==> src/rtl/perceptron_core.sv <==
// rtl/perceptron_core.sv - 16-input bit-serial perceptron with online training and inference
//
// Purpose: one weight per pixel plus a bias, all in registers. Each operation
// accumulates bias + sum(w[i] for set pixels) one pixel per cycle, classifies by
// the sign of the sum, and on a training mistake nudges the bias and the active
// weights toward the label with saturating arithmetic.
//
// Ports:
//   clk, rst_n                 clock, asynchronous active-low reset
//   learn, learn_x, learn_is_O training stream (level enable, pattern, label)
//   infer_start, infer_x       1-cycle inference request and its pattern
//   clear_weights              synchronous clear of weights, bias, counters
//   busy                       operation in progress
//   infer_valid, infer_is_O    inference result pulse and held class
//   score                      signed sum of the last completed operation
//   learn_done, mistake        training done pulse and held mistake flag
//   update_count, error_count  saturating sample and mistake counters
module perceptron_core #(
  parameter int W_WIDTH   = 8,
  parameter int ACC_WIDTH = 13,
  parameter int LR        = 1
) (
  input  logic                 clk,
  input  logic                 rst_n,
  input  logic                 learn,
  input  logic [15:0]          learn_x,
  input  logic                 learn_is_O,
  input  logic                 infer_start,
  input  logic [15:0]          infer_x,
  input  logic                 clear_weights,
  output logic                 busy,
  output logic                 infer_valid,
  output logic                 infer_is_O,
  output logic [ACC_WIDTH-1:0] score,
  output logic                 learn_done,
  output logic                 mistake,
  output logic [15:0]          update_count,
  output logic [15:0]          error_count
);

  typedef enum logic [2:0] {S_IDLE, S_ACCUM, S_DECIDE, S_UPDATE, S_DONE} state_e;

  localparam logic signed [W_WIDTH:0] W_MAX = (W_WIDTH+1)'(2**(W_WIDTH-1) - 1);
  localparam logic signed [W_WIDTH:0] W_MIN = (W_WIDTH+1)'(-(2**(W_WIDTH-1)));
  localparam logic signed [W_WIDTH:0] STEP  = (W_WIDTH+1)'(LR);

  state_e                      state_q, state_d;
  logic [3:0]                  idx_q, idx_d;
  logic signed [ACC_WIDTH-1:0] acc_q, acc_d;
  logic [15:0]                 pat_q, pat_d;
  logic                        lbl_q, lbl_d;
  logic                        train_q, train_d;
  logic                        miss_q, miss_d;
  logic signed [W_WIDTH-1:0]   w_q [16];
  logic signed [W_WIDTH-1:0]   w_d [16];
  logic signed [W_WIDTH-1:0]   bias_q, bias_d;
  logic signed [ACC_WIDTH-1:0] score_q, score_d;
  logic                        is_o_q, is_o_d;
  logic                        mistake_q, mistake_d;
  logic [15:0]                 upd_cnt_q, upd_cnt_d;
  logic [15:0]                 err_cnt_q, err_cnt_d;
  logic                        learn_prev_q;
  logic [16:0]                 last_pair_q, last_pair_d;
  logic                        last_vld_q, last_vld_d;
  logic                        trig;
  logic                        pred_o;

  // Step a weight by +LR (up=1) or -LR, clamping instead of wrapping.
  function automatic logic signed [W_WIDTH-1:0] sat_step(input logic signed [W_WIDTH-1:0] v,
                                                         input logic up);
    logic signed [W_WIDTH:0] ext;
    logic signed [W_WIDTH:0] s;
    ext = $signed({v[W_WIDTH-1], v});
    s   = up ? (ext + STEP) : (ext - STEP);
    if (s > W_MAX)      s = W_MAX;
    else if (s < W_MIN) s = W_MIN;
    return $signed(s[W_WIDTH-1:0]);
  endfunction

  // A held learn level updates once; a new pair or a fresh rising level retriggers.
  assign trig   = learn && (!learn_prev_q || !last_vld_q || ({learn_x, learn_is_O} != last_pair_q));
  assign pred_o = ~acc_q[ACC_WIDTH-1];

  always_comb begin
    state_d     = state_q;
    idx_d       = idx_q;
    acc_d       = acc_q;
    pat_d       = pat_q;
    lbl_d       = lbl_q;
    train_d     = train_q;
    miss_d      = miss_q;
    w_d         = w_q;
    bias_d      = bias_q;
    score_d     = score_q;
    is_o_d      = is_o_q;
    mistake_d   = mistake_q;
    upd_cnt_d   = upd_cnt_q;
    err_cnt_d   = err_cnt_q;
    last_pair_d = last_pair_q;
    last_vld_d  = last_vld_q;
    learn_done  = 1'b0;
    infer_valid = 1'b0;

    unique case (state_q)
      S_IDLE: begin
        if (trig) begin
          pat_d       = learn_x;
          lbl_d       = learn_is_O;
          train_d     = 1'b1;
          last_pair_d = {learn_x, learn_is_O};
          last_vld_d  = 1'b1;
        end else if (infer_start) begin
          pat_d   = infer_x;
          lbl_d   = 1'b0;
          train_d = 1'b0;
        end
        if (trig || infer_start) begin
          acc_d   = ACC_WIDTH'(bias_q);
          idx_d   = 4'd0;
          miss_d  = 1'b0;
          state_d = S_ACCUM;
        end
      end
      S_ACCUM: begin
        if (pat_q[idx_q]) acc_d = acc_q + ACC_WIDTH'(w_q[idx_q]);
        idx_d = idx_q + 4'd1;
        if (idx_q == 4'd15) state_d = S_DECIDE;
      end
      S_DECIDE: begin
        score_d = acc_q;
        idx_d   = 4'd0;
        state_d = S_DONE;
        if (!train_q) begin
          is_o_d = pred_o;
        end else if (pred_o != lbl_q) begin
          miss_d  = 1'b1;
          bias_d  = sat_step(bias_q, lbl_q);
          state_d = S_UPDATE;
        end
      end
      S_UPDATE: begin
        if (pat_q[idx_q]) w_d[idx_q] = sat_step(w_q[idx_q], lbl_q);
        idx_d = idx_q + 4'd1;
        if (idx_q == 4'd15) state_d = S_DONE;
      end
      S_DONE: begin
        if (train_q) begin
          learn_done = 1'b1;
          mistake_d  = miss_q;
          if (upd_cnt_q != 16'hFFFF) upd_cnt_d = upd_cnt_q + 16'd1;
          if (miss_q && (err_cnt_q != 16'hFFFF)) err_cnt_d = err_cnt_q + 16'd1;
        end else begin
          infer_valid = 1'b1;
        end
        state_d = S_IDLE;
      end
      default: state_d = S_IDLE;
    endcase

    // Clear aborts whatever is running, so the pulses of that cycle are suppressed too.
    if (clear_weights) begin
      for (int i = 0; i < 16; i++) w_d[i] = '0;
      bias_d      = '0;
      score_d     = '0;
      mistake_d   = 1'b0;
      upd_cnt_d   = '0;
      err_cnt_d   = '0;
      last_pair_d = '0;
      last_vld_d  = 1'b0;
      state_d     = S_IDLE;
      learn_done  = 1'b0;
      infer_valid = 1'b0;
    end
  end

  always_ff @(posedge clk or negedge rst_n) begin
    if (!rst_n) begin
      state_q      <= S_IDLE;
      idx_q        <= '0;
      acc_q        <= '0;
      pat_q        <= '0;
      lbl_q        <= 1'b0;
      train_q      <= 1'b0;
      miss_q       <= 1'b0;
      for (int i = 0; i < 16; i++) w_q[i] <= '0;
      bias_q       <= '0;
      score_q      <= '0;
      is_o_q       <= 1'b0;
      mistake_q    <= 1'b0;
      upd_cnt_q    <= '0;
      err_cnt_q    <= '0;
      learn_prev_q <= 1'b0;
      last_pair_q  <= '0;
      last_vld_q   <= 1'b0;
    end else begin
      state_q      <= state_d;
      idx_q        <= idx_d;
      acc_q        <= acc_d;
      pat_q        <= pat_d;
      lbl_q        <= lbl_d;
      train_q      <= train_d;
      miss_q       <= miss_d;
      w_q          <= w_d;
      bias_q       <= bias_d;
      score_q      <= score_d;
      is_o_q       <= is_o_d;
      mistake_q    <= mistake_d;
      upd_cnt_q    <= upd_cnt_d;
      err_cnt_q    <= err_cnt_d;
      learn_prev_q <= learn;
      last_pair_q  <= last_pair_d;
      last_vld_q   <= last_vld_d;
    end
  end

  assign busy         = (state_q != S_IDLE);
  assign infer_is_O   = is_o_q;
  assign score        = score_q;
  assign mistake      = mistake_q;
  assign update_count = upd_cnt_q;
  assign error_count  = err_cnt_q;

endmodule
==> config.mk <==
export PLATFORM = asap7
export DESIGN_NAME = perceptron_core
export DESIGN_NICKNAME = d
export VERILOG_FILES = /design/src/rtl/perceptron_core.sv
export SDC_FILE = /design/constraint.sdc
export NUM_CORES = 1
export LEC_CHECK = 0
export ABC_CLOCK_PERIOD_IN_PS = 410
export BUFFER_PORTS_ARGS = -buffer_cell BUFx2_ASAP7_75t_R
export CAP_MARGIN = 20
export CORE_ASPECT_RATIO = 1.5
export CORE_UTILIZATION = 50
export CORNER = BC
export DETAILED_ROUTE_END_ITERATION = 16
export PLACE_DENSITY_LB_ADDON = 0.2
export SYNTH_ARGS = -nofsm -noshare
export SYNTH_HDL_FRONTEND = slang
export SYNTH_SLANG_ARGS = --single-unit
==> constraint.sdc <==
# times in ps, capacitances in fF
create_clock -name clk -period 410 [get_ports clk]
set_input_delay 82 -clock clk [delete_from_list [all_inputs] [get_ports clk]]
set_output_delay 82 -clock clk [all_outputs]
set_load 1 [all_outputs]
# Word-level counts from Yosys, hierarchy flattened
# Index checks and enable logic that the tools add are counted.
dict set report totals {
  register_bits 241
  inputBits 38
  out_inout_bits 50
  word_cells 172
}
dict set report classes {
  n_addsub 8
  order_cmp 7
  n_eq_ne 16
  n_mux 69
  bitwise_logic 3
  n_reduce_logical 37
}
# op count
set ops {}
lappend ops {{$mux 128} 3}
lappend ops {{$mux 16} 10}
lappend ops {{$bwmux 128} 1}
lappend ops {{$mux 8} 13}
lappend ops {{$mux 13} 4}
lappend ops {{$mux 17} 3}
lappend ops {{$add 16x1->16 const B} 2}
lappend ops {{$bmux 8 s4} 1}
lappend ops {{$demux 8 s4} 1}
lappend ops {{$ne 16x16->1 const B} 2}
lappend ops {{$pmux 13 s2} 1}
lappend ops {{$reduce_bool 2->1} 13}
lappend ops {{$mux 1} 19}
lappend ops {{$add 8x2->9 const B} 2}
lappend ops {{$gt 9x8->1 const B} 2}
lappend ops {{$lt 9x8->1 const B} 2}
lappend ops {{$mux 3} 6}
lappend ops {{$mux 9} 2}
lappend ops {{$sub 8x2->9 const B} 2}
lappend ops {{$ne 17x17->1} 1}
lappend ops {{$reduce_and 3->1} 5}
lappend ops {{$add 13x8->13} 1}
lappend ops {{$pmux 3 s4} 1}
lappend ops {{$pmux 4 s3} 1}
lappend ops {{24 further kinds} 42}

# Depth between registers and ports, before layout
# Gate-level depths: netlist (run 1).
dict set report logic_depth {
  word_depth 15
  ltp_mapped 18
  mapped_depth_nobuf 16
}

# Least setup slack after synthesis (run 1)
# OpenSTA, ideal clock, no wires.
dict set report synth_timing {
  path_type {register to register}
  start {reg idx_q[1]}
  end {reg w_q[77] (netlist name)}
  setup_time_ps 14.8
  t_arrival_ps 412.2
  required_ps 395.2
  slack_ps -16.9
  stages_incl_launch_ff 17
  path_buffers 4
  period_less_slack_ps 426.9
  path_cell_list {DFFASRHQNx1 BUFx12f BUFx12f OA211x2 OA33x2 AND3x1 BUFx6f OR5x1 AO221x2 OA21x2 OAI21x1 FAx1 AND2x2 AOI21x1 BUFx4f NAND2x1 OA211x2}
}
dict set report synth_via {
  elab_chain_cells 15
}
# item line
set synth_lines {}
lappend synth_lines {{start: declaration} 48} ;# logic [3:0] idx_q, idx_d;
lappend synth_lines {{start signal: assignment} 197} ;# idx_q <= idx_d;
lappend synth_lines {{$not 4->5 (not written as such)} 142} ;# if (pat_q[idx_q]) w_d[idx_q] = sat_step(w_q[idx_q], lbl_q);
lappend synth_lines {{$bmux 8 s4} 142}
lappend synth_lines {{$mux 8 (not written as such) (2 in series)} 142}
lappend synth_lines {{$sub 8x2->9 / $add 8x2->9 (equally long branches)} 74} ;# s = up ? (ext + STEP) : (ext - STEP);
lappend synth_lines {{$mux 9} 74}
lappend synth_lines {{$lt 9x8->1} 76} ;# else if (s < W_MIN) s = W_MIN;
lappend synth_lines {{$mux 8} 76}
lappend synth_lines {{$mux 8} 75} ;# if (s > W_MAX) s = W_MAX;
lappend synth_lines {{$mux 8} 142}
lappend synth_lines {{$mux 8} 104} ;# unique case (state_q)
lappend synth_lines {{$bwmux 128} 142}
lappend synth_lines {{$mux 128} 142}
lappend synth_lines {{$mux 128} 104}
lappend synth_lines {{$mux 128} 161} ;# if (clear_weights) begin
lappend synth_lines {{end signal: assignment} 203} ;# w_q <= w_d;
lappend synth_lines {{end: declaration} 54} ;# logic signed [W_WIDTH-1:0] w_q [16];
# Parallel ways exist; a longest one is shown, timed or not. The select of a mux whose other input is x is not followed.
# A chain may end at the register's enable or synchronous reset.

# Worst setup path in the final report (run 1)
dict set report layout_timing {
  start {reg idx_q[1]}
  end {reg w_q[69] (netlist name)}
}
# Same word-level chain as after synthesis.

==> results of run 1 <==
[placed cells by master (no fill, tap or decap), types with 3 or more instances in the layout]
cell                     instances
XNOR2x2_ASAP7_75t_R             30
AND2x2_ASAP7_75t_R              46
AO32x1_ASAP7_75t_R              14
MAJx2_ASAP7_75t_R                3
NAND2x1_ASAP7_75t_R            223
BUFx3_ASAP7_75t_R               52
AO21x2_ASAP7_75t_R               4
OA21x2_ASAP7_75t_R              21
NOR2x1_ASAP7_75t_R              29
AO22x1_ASAP7_75t_R               5
AND4x1_ASAP7_75t_R              14
AOI21x1_ASAP7_75t_R             45
BUFx8_ASAP7_75t_R                6
INVx1_ASAP7_75t_R              176
OR3x1_ASAP7_75t_R               56
OR2x2_ASAP7_75t_R               48
OA33x2_ASAP7_75t_R               4
OR4x1_ASAP7_75t_R               19
AND3x1_ASAP7_75t_R              46
AO21x1_ASAP7_75t_R              86
NOR3x1_ASAP7_75t_R               5
AOI22x1_ASAP7_75t_R              6
OR5x1_ASAP7_75t_R                9
TIEHIx1_ASAP7_75t_R            241
FAx1_ASAP7_75t_R                 5
AOI211x1_ASAP7_75t_R             7
BUFx2_ASAP7_75t_R               89
OA211x2_ASAP7_75t_R            226
BUFx16f_ASAP7_75t_R             13
AND5x1_ASAP7_75t_R               4
OAI22x1_ASAP7_75t_R              8
DFFASRHQNx1_ASAP7_75t_R        241
OAI21x1_ASAP7_75t_R             20
BUFx6f_ASAP7_75t_R              23
[Yosys cell counts (2+ instances only)]
master / count
AND2x2_ASAP7_75t_R: 46
AND2x4_ASAP7_75t_R: 2
AND3x1_ASAP7_75t_R: 46
AND4x1_ASAP7_75t_R: 14
AND4x2_ASAP7_75t_R: 2
AND5x1_ASAP7_75t_R: 4
AO21x1_ASAP7_75t_R: 86
AO21x2_ASAP7_75t_R: 2
AO221x1_ASAP7_75t_R: 2
AO221x2_ASAP7_75t_R: 2
AO22x1_ASAP7_75t_R: 5
AO32x1_ASAP7_75t_R: 14
AOI211x1_ASAP7_75t_R: 7
AOI21x1_ASAP7_75t_R: 45
AOI22x1_ASAP7_75t_R: 6
BUFx12f_ASAP7_75t_R: 5
BUFx2_ASAP7_75t_R: 71
BUFx3_ASAP7_75t_R: 10
BUFx4f_ASAP7_75t_R: 5
BUFx6f_ASAP7_75t_R: 17
BUFx8_ASAP7_75t_R: 4
DFFASRHQNx1_ASAP7_75t_R: 241
FAx1_ASAP7_75t_R: 5
INVx1_ASAP7_75t_R: 177
MAJx2_ASAP7_75t_R: 3
NAND2x1_ASAP7_75t_R: 224
NAND3x1_ASAP7_75t_R: 2
NOR2x1_ASAP7_75t_R: 29
NOR3x1_ASAP7_75t_R: 5
OA211x2_ASAP7_75t_R: 226
OA21x2_ASAP7_75t_R: 21
OA33x2_ASAP7_75t_R: 4
OAI21x1_ASAP7_75t_R: 20
OAI22x1_ASAP7_75t_R: 8
OR2x2_ASAP7_75t_R: 48
OR2x4_ASAP7_75t_R: 2
OR3x1_ASAP7_75t_R: 56
OR4x1_ASAP7_75t_R: 19
OR5x1_ASAP7_75t_R: 9
XNOR2x2_ASAP7_75t_R: 30
[logic make-up (layout without fill, tap and decap cells)]
family          after synthesis  after routing
compound gates              451            453
xor+xnor                     31             31
fa+ha+maj                     8              8
buf+inv                     292            365
flops                       241            241
other cells                   1            241
simple gates                510            510
[state kept, by name, summed over array words and instances (netlist names)]
register,count
lbl_q,1
state_q,3
last_pair_q,17
update_count,16
last_vld_q,1
train_q,1
w_q,128
bias_q,8
acc_q,13
mistake,1
score,13
learn_prev_q,1
miss_q,1
idx_q,4
error_count,16
infer_is_O,1
pat_q,16
[worst reg2reg max path: stages, from the launching register on]
cell and delay [ps]:
DFFASRHQNx1_ASAP7_75t_R 44, BUFx3_ASAP7_75t_R 24, BUFx6f_ASAP7_75t_R 23, NAND2x1_ASAP7_75t_R 8, OA211x2_ASAP7_75t_R 25, OR3x1_ASAP7_75t_R 21, AND4x1_ASAP7_75t_R 18, OR5x1_ASAP7_75t_R 37
AO221x2_ASAP7_75t_R 30, OA21x2_ASAP7_75t_R 19, OAI21x1_ASAP7_75t_R 13, FAx1_ASAP7_75t_R 45, AND2x2_ASAP7_75t_R 31, AOI21x1_ASAP7_75t_R 12, BUFx6f_ASAP7_75t_R 20, NAND2x1_ASAP7_75t_R 17
OA211x2_ASAP7_75t_R 21
[per-layer routing]
| layer | up-vias | routed length, um | share of wire, % |
|---|---|---|---|
| M1 | 5664 | - | - |
| M2 | 8796 | 1584 | 33 |
| M3 | 882 | 2729 | 57 |
| M4 | 84 | 376 | 7.8 |
| M5 | 0 | 105 | 2.2 |
| M6 | 0 | 0 | 0 |
| M7 | - | 0 | 0 |
[how the worst max path moves through the flow]
stage / startpoint / end / slack (ps) / cells past startpoint
3_3_place_gp: idx_q[1]$_DFFE_PN0P_ / w_q[121]$_DFFE_PN0P_ / -2 / 15
6_report: idx_q[1]$_DFFE_PN0P_ / w_q[69]$_DFFE_PN0P_ / -12 / 16
3_5_place_dp: idx_q[0]$_DFFE_PN0P_ / w_q[121]$_DFFE_PN0P_ / -5 / 14
4_1_cts: idx_q[0]$_DFFE_PN0P_ / w_q[106]$_DFFE_PN0P_ / 0.09 / 14
5_1_grt: idx_q[1]$_DFFE_PN0P_ / w_q[52]$_DFFE_PN0P_ / -15 / 13
2_1_floorplan: idx_q[1]$_DFFE_PN0P_ / w_q[77]$_DFFE_PN0P_ / -16 / 16
[power by group]
| part | internal [mW] | switching [mW] | total, mW | leakage, nW |
|---|---|---|---|---|
| Sequential | 0.758 | 0.141 | 0.899 | 24.8 |
| Combinational | 1.13 | 1.44 | 2.57 | 96.8 |
| Clock | 0.359 | 0.308 | 0.668 | 5.25 |
| Total | 2.25 | 1.89 | 4.14 | 127 |
[through the flow]
step | worst slack [ps] | instance area, um2 | TNS [ps] | cells
after floorplan | -16.15 | 225.0 | -156.7 | 1774
after global placement | -2.062 | 233.0 | -3.301 | 2004
after detailed placement | -5.179 | 233.0 | -62.26 | 2004
after CTS | 0.09087 | 238.6 | 0 | 2029
after global routing | -14.59 | 239.4 | -902.8 | 2035
final | -12.02 | 239.4 | -338.4 | 2035
[layout make-up]
class / instances / area, um2 / share of cell area, %
clock buffer: 22 / 5.351 / 2.235
clock inverter: 1 / 0.08748 / 0.03654
inverter: 179 / 7.902 / 3.301
multi-input combinational: 1002 / 104.1 / 43.50
sequential: 241 / 91.36 / 38.16
tap: 186 / 5.424 / 2.265
tie: 241 / 10.54 / 4.403
timing repair buffer: 163 / 14.61 / 6.102
[repair_timing]
item,in CTS,in global routing
resized for setup,0,3
setup endpoints to repair,31,113
setup buffers,2,3
cloned,0,2
pin swaps,2,1
==> metrics.md, run 1 <==
| Metric | Value |
|---|---|
| Run status | `finished with violations` |
| Violations in the final reports | `negative setup slack` |
| Final setup violation count | `88` |
| Critical path cell sequence | `BUFx3 -> BUFx6f -> NAND2x1 -> OA211x2 -> OR3x1 -> AND4x1 -> OR5x1 -> AO221x2 -> OA21x2 -> OAI21x1 -> FAx1 -> AND2x2 -> AOI21x1 -> BUFx6f -> NAND2x1 -> OA211x2` |
| Worst Path Required | `458 ps` |
| Detailed-route via count | `~15000` |
| Top FF cell, synth | `DFFASRHQNx1_ASAP7_75t_R` |
| Max Clock Freq | `~2400 MHz` |
| Die boundary width | `18.91 um` |
| Total count of hold-check failures in the final report | `0` |
| Post-route DRC violation count | `0` |
| Nature of the critical path endpoint | `register` |
| Height of the die | `27.36 um` |
| Sink of the worst hold path | `learn_prev_q$_DFF_PN0_` |
| Cell with the largest stage delay on the worst path | `FAx1_ASAP7_75t_R` |
| Reg2Reg Setup Slack | `-12 ps` |
| Buffers on Ports | `87` |
| Worst min path class | `primary input to register` |
| Residual antenna-violating net count after detailed routing | `0` |
| Leak pwr | `126.9 nW` |
| Count of pins over their slew limit | `0` |
| Peak VDD IR | `10020 uV` |
| Die Area | `517.4 um2` |
| Simple-gate area share of the yosys netlist | `21.59%` |
| Cells after Synth | `1534` |
| Reg-to-reg startpoint | `idx_q[1]$_DFFE_PN0P_` |
| Length in cells of the worst reg-to-reg path | `16` |
| Final hold slack | `20.30 ps` |
| Number of placement rows | `93` |
| Nets | `1885` |
| Kind of cell with the highest combined delay on the critical path | `simple AND/OR/NAND/NOR gates` |
| Cts-stage hold buffer count | `0` |
| Post-route minimum period | `422.0 ps` |
| Post-Syn Area per Cell | `0.1398 um2` |
| Setup ws final | `-12.02 ps` |
| Clk slew on worst S/H paths | `16 ps` |
| Post-detailed-placement half-perimeter wirelength | `3.516 mm` |
| Number of distinct standard cells referenced by the synthesized netlist | `50` |
| Final core utilization | `a little under three fifths` |
| Critical path fanouts, max | `12` |
| Overall power after layout | `4.142 mW` |
| Number of stages on the worst hold path | `1` |
| IO Pins | `88` |
| Worst rel slew slack | `46.90%` |
| Starting density of the core | `50.68%` |
| First-pass GRT wire length | `7.416 mm` |
| Combined buffer and inverter count along the critical path | `3` |
| Synthesized-area fraction occupied by ao, oa, aoi and oai cells | `23.88%` |
| Total inserted antenna cells | `0` |
| Filler cell count in the final layout | `2314` |
| Detailed Routing Iterations Pass 1 | `4` |
| H-tree level count | `1` |
| Final Skew | `7.676 ps` |
| TritonCTS clock tree | `done` |
| Worst-case clock buffer depth | `3` |
| Combinational family with the most area after synthesis | `compound AO/OA/AOI/OAI gates` |
| Global-route track usage on M4 | `1.440%` |
| Maximum number of pins on one net before global-route repair | `between 100 and 150` |
| Yosys warning total | `1` |
| Via count normalized by instance count | `7.580` |
| Final weighted congestion of routability-driven global placement | `0.5936` |
| Final period util | `102.9%` |
| Sequential element share of the synthesized area | `42.61%` |
| Grt M3 use | `between 20% and 30%` |
| Endpoint of the worst register-to-register path | `w_q[69]$_DFFE_PN0P_` |
| Synth Register Bits | `241` |
| GR Util All Layers | `10.94%` |
| Ratio of total power to cell area | `17300 nW/um2` |
| Startpoint type of the worst setup path | `register` |
| TritonCTS sink count | `241` |
| Num CTS Buffers | `14` |
| Fraction of synthesized cell area taken by the top area cell type | `between 40% and 50%` |
| RSZ-0062 raised after global routing | `yes` |
| Clock Latency Late Sink | `66 ps` |
| Remaining global-route overflow | `0` |
| Synthesized cell area | `approximately 210 um2` |
| Initial drt markers | `365` |
| Vias in the first global route | `14040` |
| Max incr delay on CP | `44 ps` |
| Synthesis-to-layout area growth | `11.66%` |
| Busiest metal layer after global routing | `M3` |
| CORE AREA | `423.1 um2` |
| Detailed-route wire length | `between 4 and 5 mm` |
| Startpoint-to-endpoint class of the critical path | `register to register` |
| Post-synthesis xor/xnor area fraction | `under 10%` |
| Asr flop ratio synth | `100.0%` |
| Synthesized-area fraction occupied by adder cells | `less than 1%` |
| Start point of the worst min-delay path | `learn` |
| Critical Path AT | `471 ps` |
| Ratio of cells with drive above 1 in the final layout | `31.69%` |
| CTS Root Buffer Type | `BUFx8_ASAP7_75t_R` |
| Biggest area contributors in the synthesized netlist | `DFFASRHQNx1_ASAP7_75t_R 43%, OA211x2_ASAP7_75t_R 12%, NAND2x1_ASAP7_75t_R 9.1%, INVx1_ASAP7_75t_R 3.6%, AO21x1_ASAP7_75t_R 3.5%` |
| Worst-margin pin slew | `~170 ps` |
| M2 track utilization from global routing | `22.92%` |
| Largest area contributor in the synthesized netlist | `DFFASRHQNx1_ASAP7_75t_R` |
| Average wire per standard cell | `2.357 um` |
| Number of maximum-capacitance violations | `0` |
No activity file was read; power rests on OpenSTA's default activity.
==> inputs of run 2 (changes only) <==
--- a/config.mk
+++ b/config.mk
@@ -5,7 +5,7 @@
 export SDC_FILE = /design/constraint.sdc
 export NUM_CORES = 1
 export LEC_CHECK = 0
-export ABC_CLOCK_PERIOD_IN_PS = 410
+export ABC_CLOCK_PERIOD_IN_PS = 500
 export BUFFER_PORTS_ARGS = -buffer_cell BUFx2_ASAP7_75t_R
 export CAP_MARGIN = 20
 export CORE_ASPECT_RATIO = 1.5
==> constraint.sdc (replaced) <==
# times in ps, capacitances in fF
create_clock -name clk -period 500 [get_ports clk]
set_input_delay 100 -clock clk [delete_from_list [all_inputs] [get_ports clk]]
set_output_delay 100 -clock clk [all_outputs]
set_load 1 [all_outputs]
==> run 2 against run 1 <==
Compared with the run above:
- the run now ends clean
- combinational power decreased by 27%
- die area did not move
- non-clock buffer count decreased by 53
- routed wire length fell by 1.6%
- critical path depth unchanged
- clock power is 22% lower
- clock skew down 0.22 ps
- largest cell class unchanged
- largest power group unchanged
==> metrics.md, run 2 (synthesized netlist as in run 1, its figures left out) <==
| Metric | Value |
|---|---|
| Run status | `finished clean` |
| Number of maximum-capacitance violations | `0 (unchanged)` |
| Count of pins over their slew limit | `0 (unchanged)` |
| Height of the die | `27.36 um (unchanged)` |
| Cell with the largest stage delay on the worst path | `DFFASRHQNx1_ASAP7_75t_R` |
| TritonCTS clock tree | `done` |
| Synthesis-to-layout area growth | `8.813%` |
| Final setup violation count | `0 (-100%)` |
| CORE AREA | `423.1 um2 (unchanged)` |
| H-tree level count | `1 (unchanged)` |
| Register with the most flip-flops | `w_q` |
| M3 routed WL | `2.637 mm (-3.4%)` |
| Average wire per standard cell | `2.384 um (+1.2%)` |
| Combined buffer and inverter count along the critical path | `3 (unchanged)` |
| Total area of multi-input combinational cells | `103.9 um2 (-0.25%)` |
| Max FFs per register | `128 (unchanged)` |
| Remaining global-route overflow | `0 (unchanged)` |
| Post-detailed-placement half-perimeter wirelength | `3.352 mm (-4.7%)` |
| Peak VDD IR | `11820 uV (+18%)` |
| Nature of the critical path endpoint | `register` |
| Clock Latency Late Sink | `65 ps (about the same)` |
| TritonCTS sink count | `241 (unchanged)` |
| Reg2Reg Setup Slack | `15 ps (+27 ps)` |
| Dpl cell area | `228.3 um2 (-2.0%)` |
| Post_cts resized | `0 (unchanged)` |
| Critical path cell sequence | `BUFx24 -> NAND2x1 -> OA211x2 -> OR3x1 -> AND4x1 -> BUFx3 -> OA21x2 -> AO221x2 -> OA21x2 -> OAI21x1 -> FAx1 -> AND2x2 -> AOI21x1 -> BUFx6f -> NAND2x1 -> OA211x2` |
| Design Area, Final | `233.3 um2 (-2.6%)` |
| Worst min path class | `primary input to register` |
| Die Area | `517.4 um2 (unchanged)` |
| Maximum number of pins on one net before global-route repair | `137 (+23%)` |
| First-pass GRT wire length | `7.398 mm (-0.24%)` |
| Vias in the first global route | `13790 (-1.8%)` |
| CTS Root Buffer Type | `BUFx8_ASAP7_75t_R` |
| Initial drt markers | `455 (+25%)` |
| RSZ-0062 raised after global routing | `no` |
| Worst-margin pin slew | `255.3 ps (+85.34 ps)` |
| Clk slew on worst S/H paths | `16 ps (about the same)` |
| Detailed Routing Iterations Pass 1 | `7 (+3)` |
| Number of placement rows | `93 (unchanged)` |
| IO Pins | `88 (unchanged)` |
| Total inserted antenna cells | `0 (unchanged)` |
| GR Util All Layers | `10.85% (-0.089 points)` |
| Sink of the worst hold path | `learn_prev_q$_DFF_PN0_` |
| Startpoint-to-endpoint class of the critical path | `register to register` |
| Critical path fanouts, max | `92 (+80)` |
| Commonest cells after routing, fill and taps aside | `241 x DFFASRHQNx1_ASAP7_75t_R, 241 x TIEHIx1_ASAP7_75t_R, 226 x OA211x2_ASAP7_75t_R, 224 x NAND2x1_ASAP7_75t_R, 176 x INVx1_ASAP7_75t_R` |
| Start point of the worst min-delay path | `learn` |
| Post-route DRC violation count | `0 (unchanged)` |
| Filler cell count in the final layout | `2274 (-1.7%)` |
| Num CTS Buffers | `14 (unchanged)` |
| Final Skew | `7.452 ps (-0.2237 ps)` |
| Area taken by flip-flops and latches | `91.36 um2 (unchanged)` |
| Max incr delay on CP | `53 ps (+8 ps)` |
| Final period util | `97.07% (-5.9 points)` |
| Routed length on M2 | `1.632 mm (+3.0%)` |
| Number of stages on the worst hold path | `1 (unchanged)` |
| Reg-to-reg startpoint | `idx_q[1]$_DFFE_PN0P_` |
| Worst-case clock buffer depth | `3 (unchanged)` |
| Endpoint of the worst register-to-register path | `w_q[69]$_DFFE_PN0P_` |
| Startpoint type of the worst setup path | `register` |
| Kind of cell with the highest combined delay on the critical path | `compound AO/OA/AOI/OAI gates` |
| Number of buffers inserted by post-CTS setup repair | `0 (-2)` |
| Nets | `1830 (-2.9%)` |
| Buffers on Ports | `87 (unchanged)` |
| Via count normalized by instance count | `7.661 (+1.1%)` |
| Starting density of the core | `50.68% (unchanged)` |
| Registers with the highest flip-flop counts | `w_q (128), last_pair_q (17)` |
| Die boundary width | `18.91 um (unchanged)` |
| Final weighted congestion of routability-driven global placement | `0.5847 (-1.5%)` |
| Wire length on M4 | `352 um (-6.4%)` |
| Residual antenna-violating net count after detailed routing | `0 (unchanged)` |
| Detailed-route via count | `15160 (-1.7%)` |
| Worst rel slew slack | `20.23% (-27 points)` |
| Cts-stage hold buffer count | `0 (unchanged)` |
| Leak pwr | `119.8 nW (-5.6%)` |
| Post-route minimum period | `485.3 ps (+63.32 ps)` |
| Ratio of total power to cell area | `13480 nW/um2 (-22%)` |
| Ratio of cells with drive above 1 in the final layout | `29.50% (-2.2 points)` |
| Max Clock Freq | `2060 MHz (-13%)` |
| Detailed-route wire length | `4.718 mm (-1.6%)` |
| Worst Path Required | `557 ps (+98 ps)` |
| Post-Route Setup TNS | `0 ps (+338.4 ps)` |
| Critical Path AT | `542 ps (+72 ps)` |
| Total count of hold-check failures in the final report | `0 (unchanged)` |
| Length in cells of the worst reg-to-reg path | `16 (unchanged)` |
run 2: cell count changes in the layout (fill, tap and decap cells not counted), moves of 2 or more:
cell,delta
BUFx8_ASAP7_75t_R,-3
INVx5_ASAP7_75t_R,+3
BUFx6f_ASAP7_75t_R,-15
BUFx3_ASAP7_75t_R,-38
AO21x2_ASAP7_75t_R,-2
run 2: area by class of cell:
class                   count  area share [%]
multi-input cells        1000           44.53
flip-flops and latches    241           39.16
tie cells                 241           4.518
repair buffers            110           3.950
inverters                 179           3.387
well taps                 186           2.325
clock buffers              17           1.937
clock inverters             5          0.2000
run 2: worst max-delay path by stage:
stage / to / slack [ps] / from / cells after the start
2_1_floorplan: w_q[77]$_DFFE_PN0P_ / 73 / idx_q[1]$_DFFE_PN0P_ / 16
6_report: w_q[69]$_DFFE_PN0P_ / 15 / idx_q[1]$_DFFE_PN0P_ / 16
3_5_place_dp: w_q[69]$_DFFE_PN0P_ / 39 / idx_q[1]$_DFFE_PN0P_ / 16
4_1_cts: w_q[69]$_DFFE_PN0P_ / 36 / idx_q[1]$_DFFE_PN0P_ / 16
5_1_grt: w_q[69]$_DFFE_PN0P_ / 7 / idx_q[1]$_DFFE_PN0P_ / 16
3_3_place_gp: w_q[125]$_DFFE_PN0P_ / 42 / idx_q[1]$_DFFE_PN0P_ / 15
run 2: where the power goes:
| part | leakage [nW] | total (mW) | switching [mW] | internal (mW) |
|---|---|---|---|---|
| Clock | 4.82 | 0.522 | 0.264 | 0.258 |
| Sequential | 24.8 | 0.745 | 0.123 | 0.622 |
| Combinational | 90.1 | 1.88 | 1.11 | 0.763 |
run 2: metal layers:
metal  up-vias  global-route usage (%)  part of all wire (%)
M4          76                   1.432                   7.5
M1        5550                       -                     -
M6           0                       0                     0
M5           0                   1.756                   2.0
M2        8717                   23.95                    35
M3         819                   25.12                    56
M7           -                       0                     0
run 2: stage by stage:
step	worst slack (ps)	utilization [%]	hold WS, ps	power [mW]	std cells
CTS	35.61	55.15	34.88	3.133	1979
global placement	41.80	53.90	39.02	2.559	1955
global route	6.844	55.15	32.14	3.247	1979
detailed placement	39.05	53.97	39.54	2.616	1957
finish	14.65	55.15	36.54	3.144	1979
floorplan	73.07	-	37.55	2.447	1774
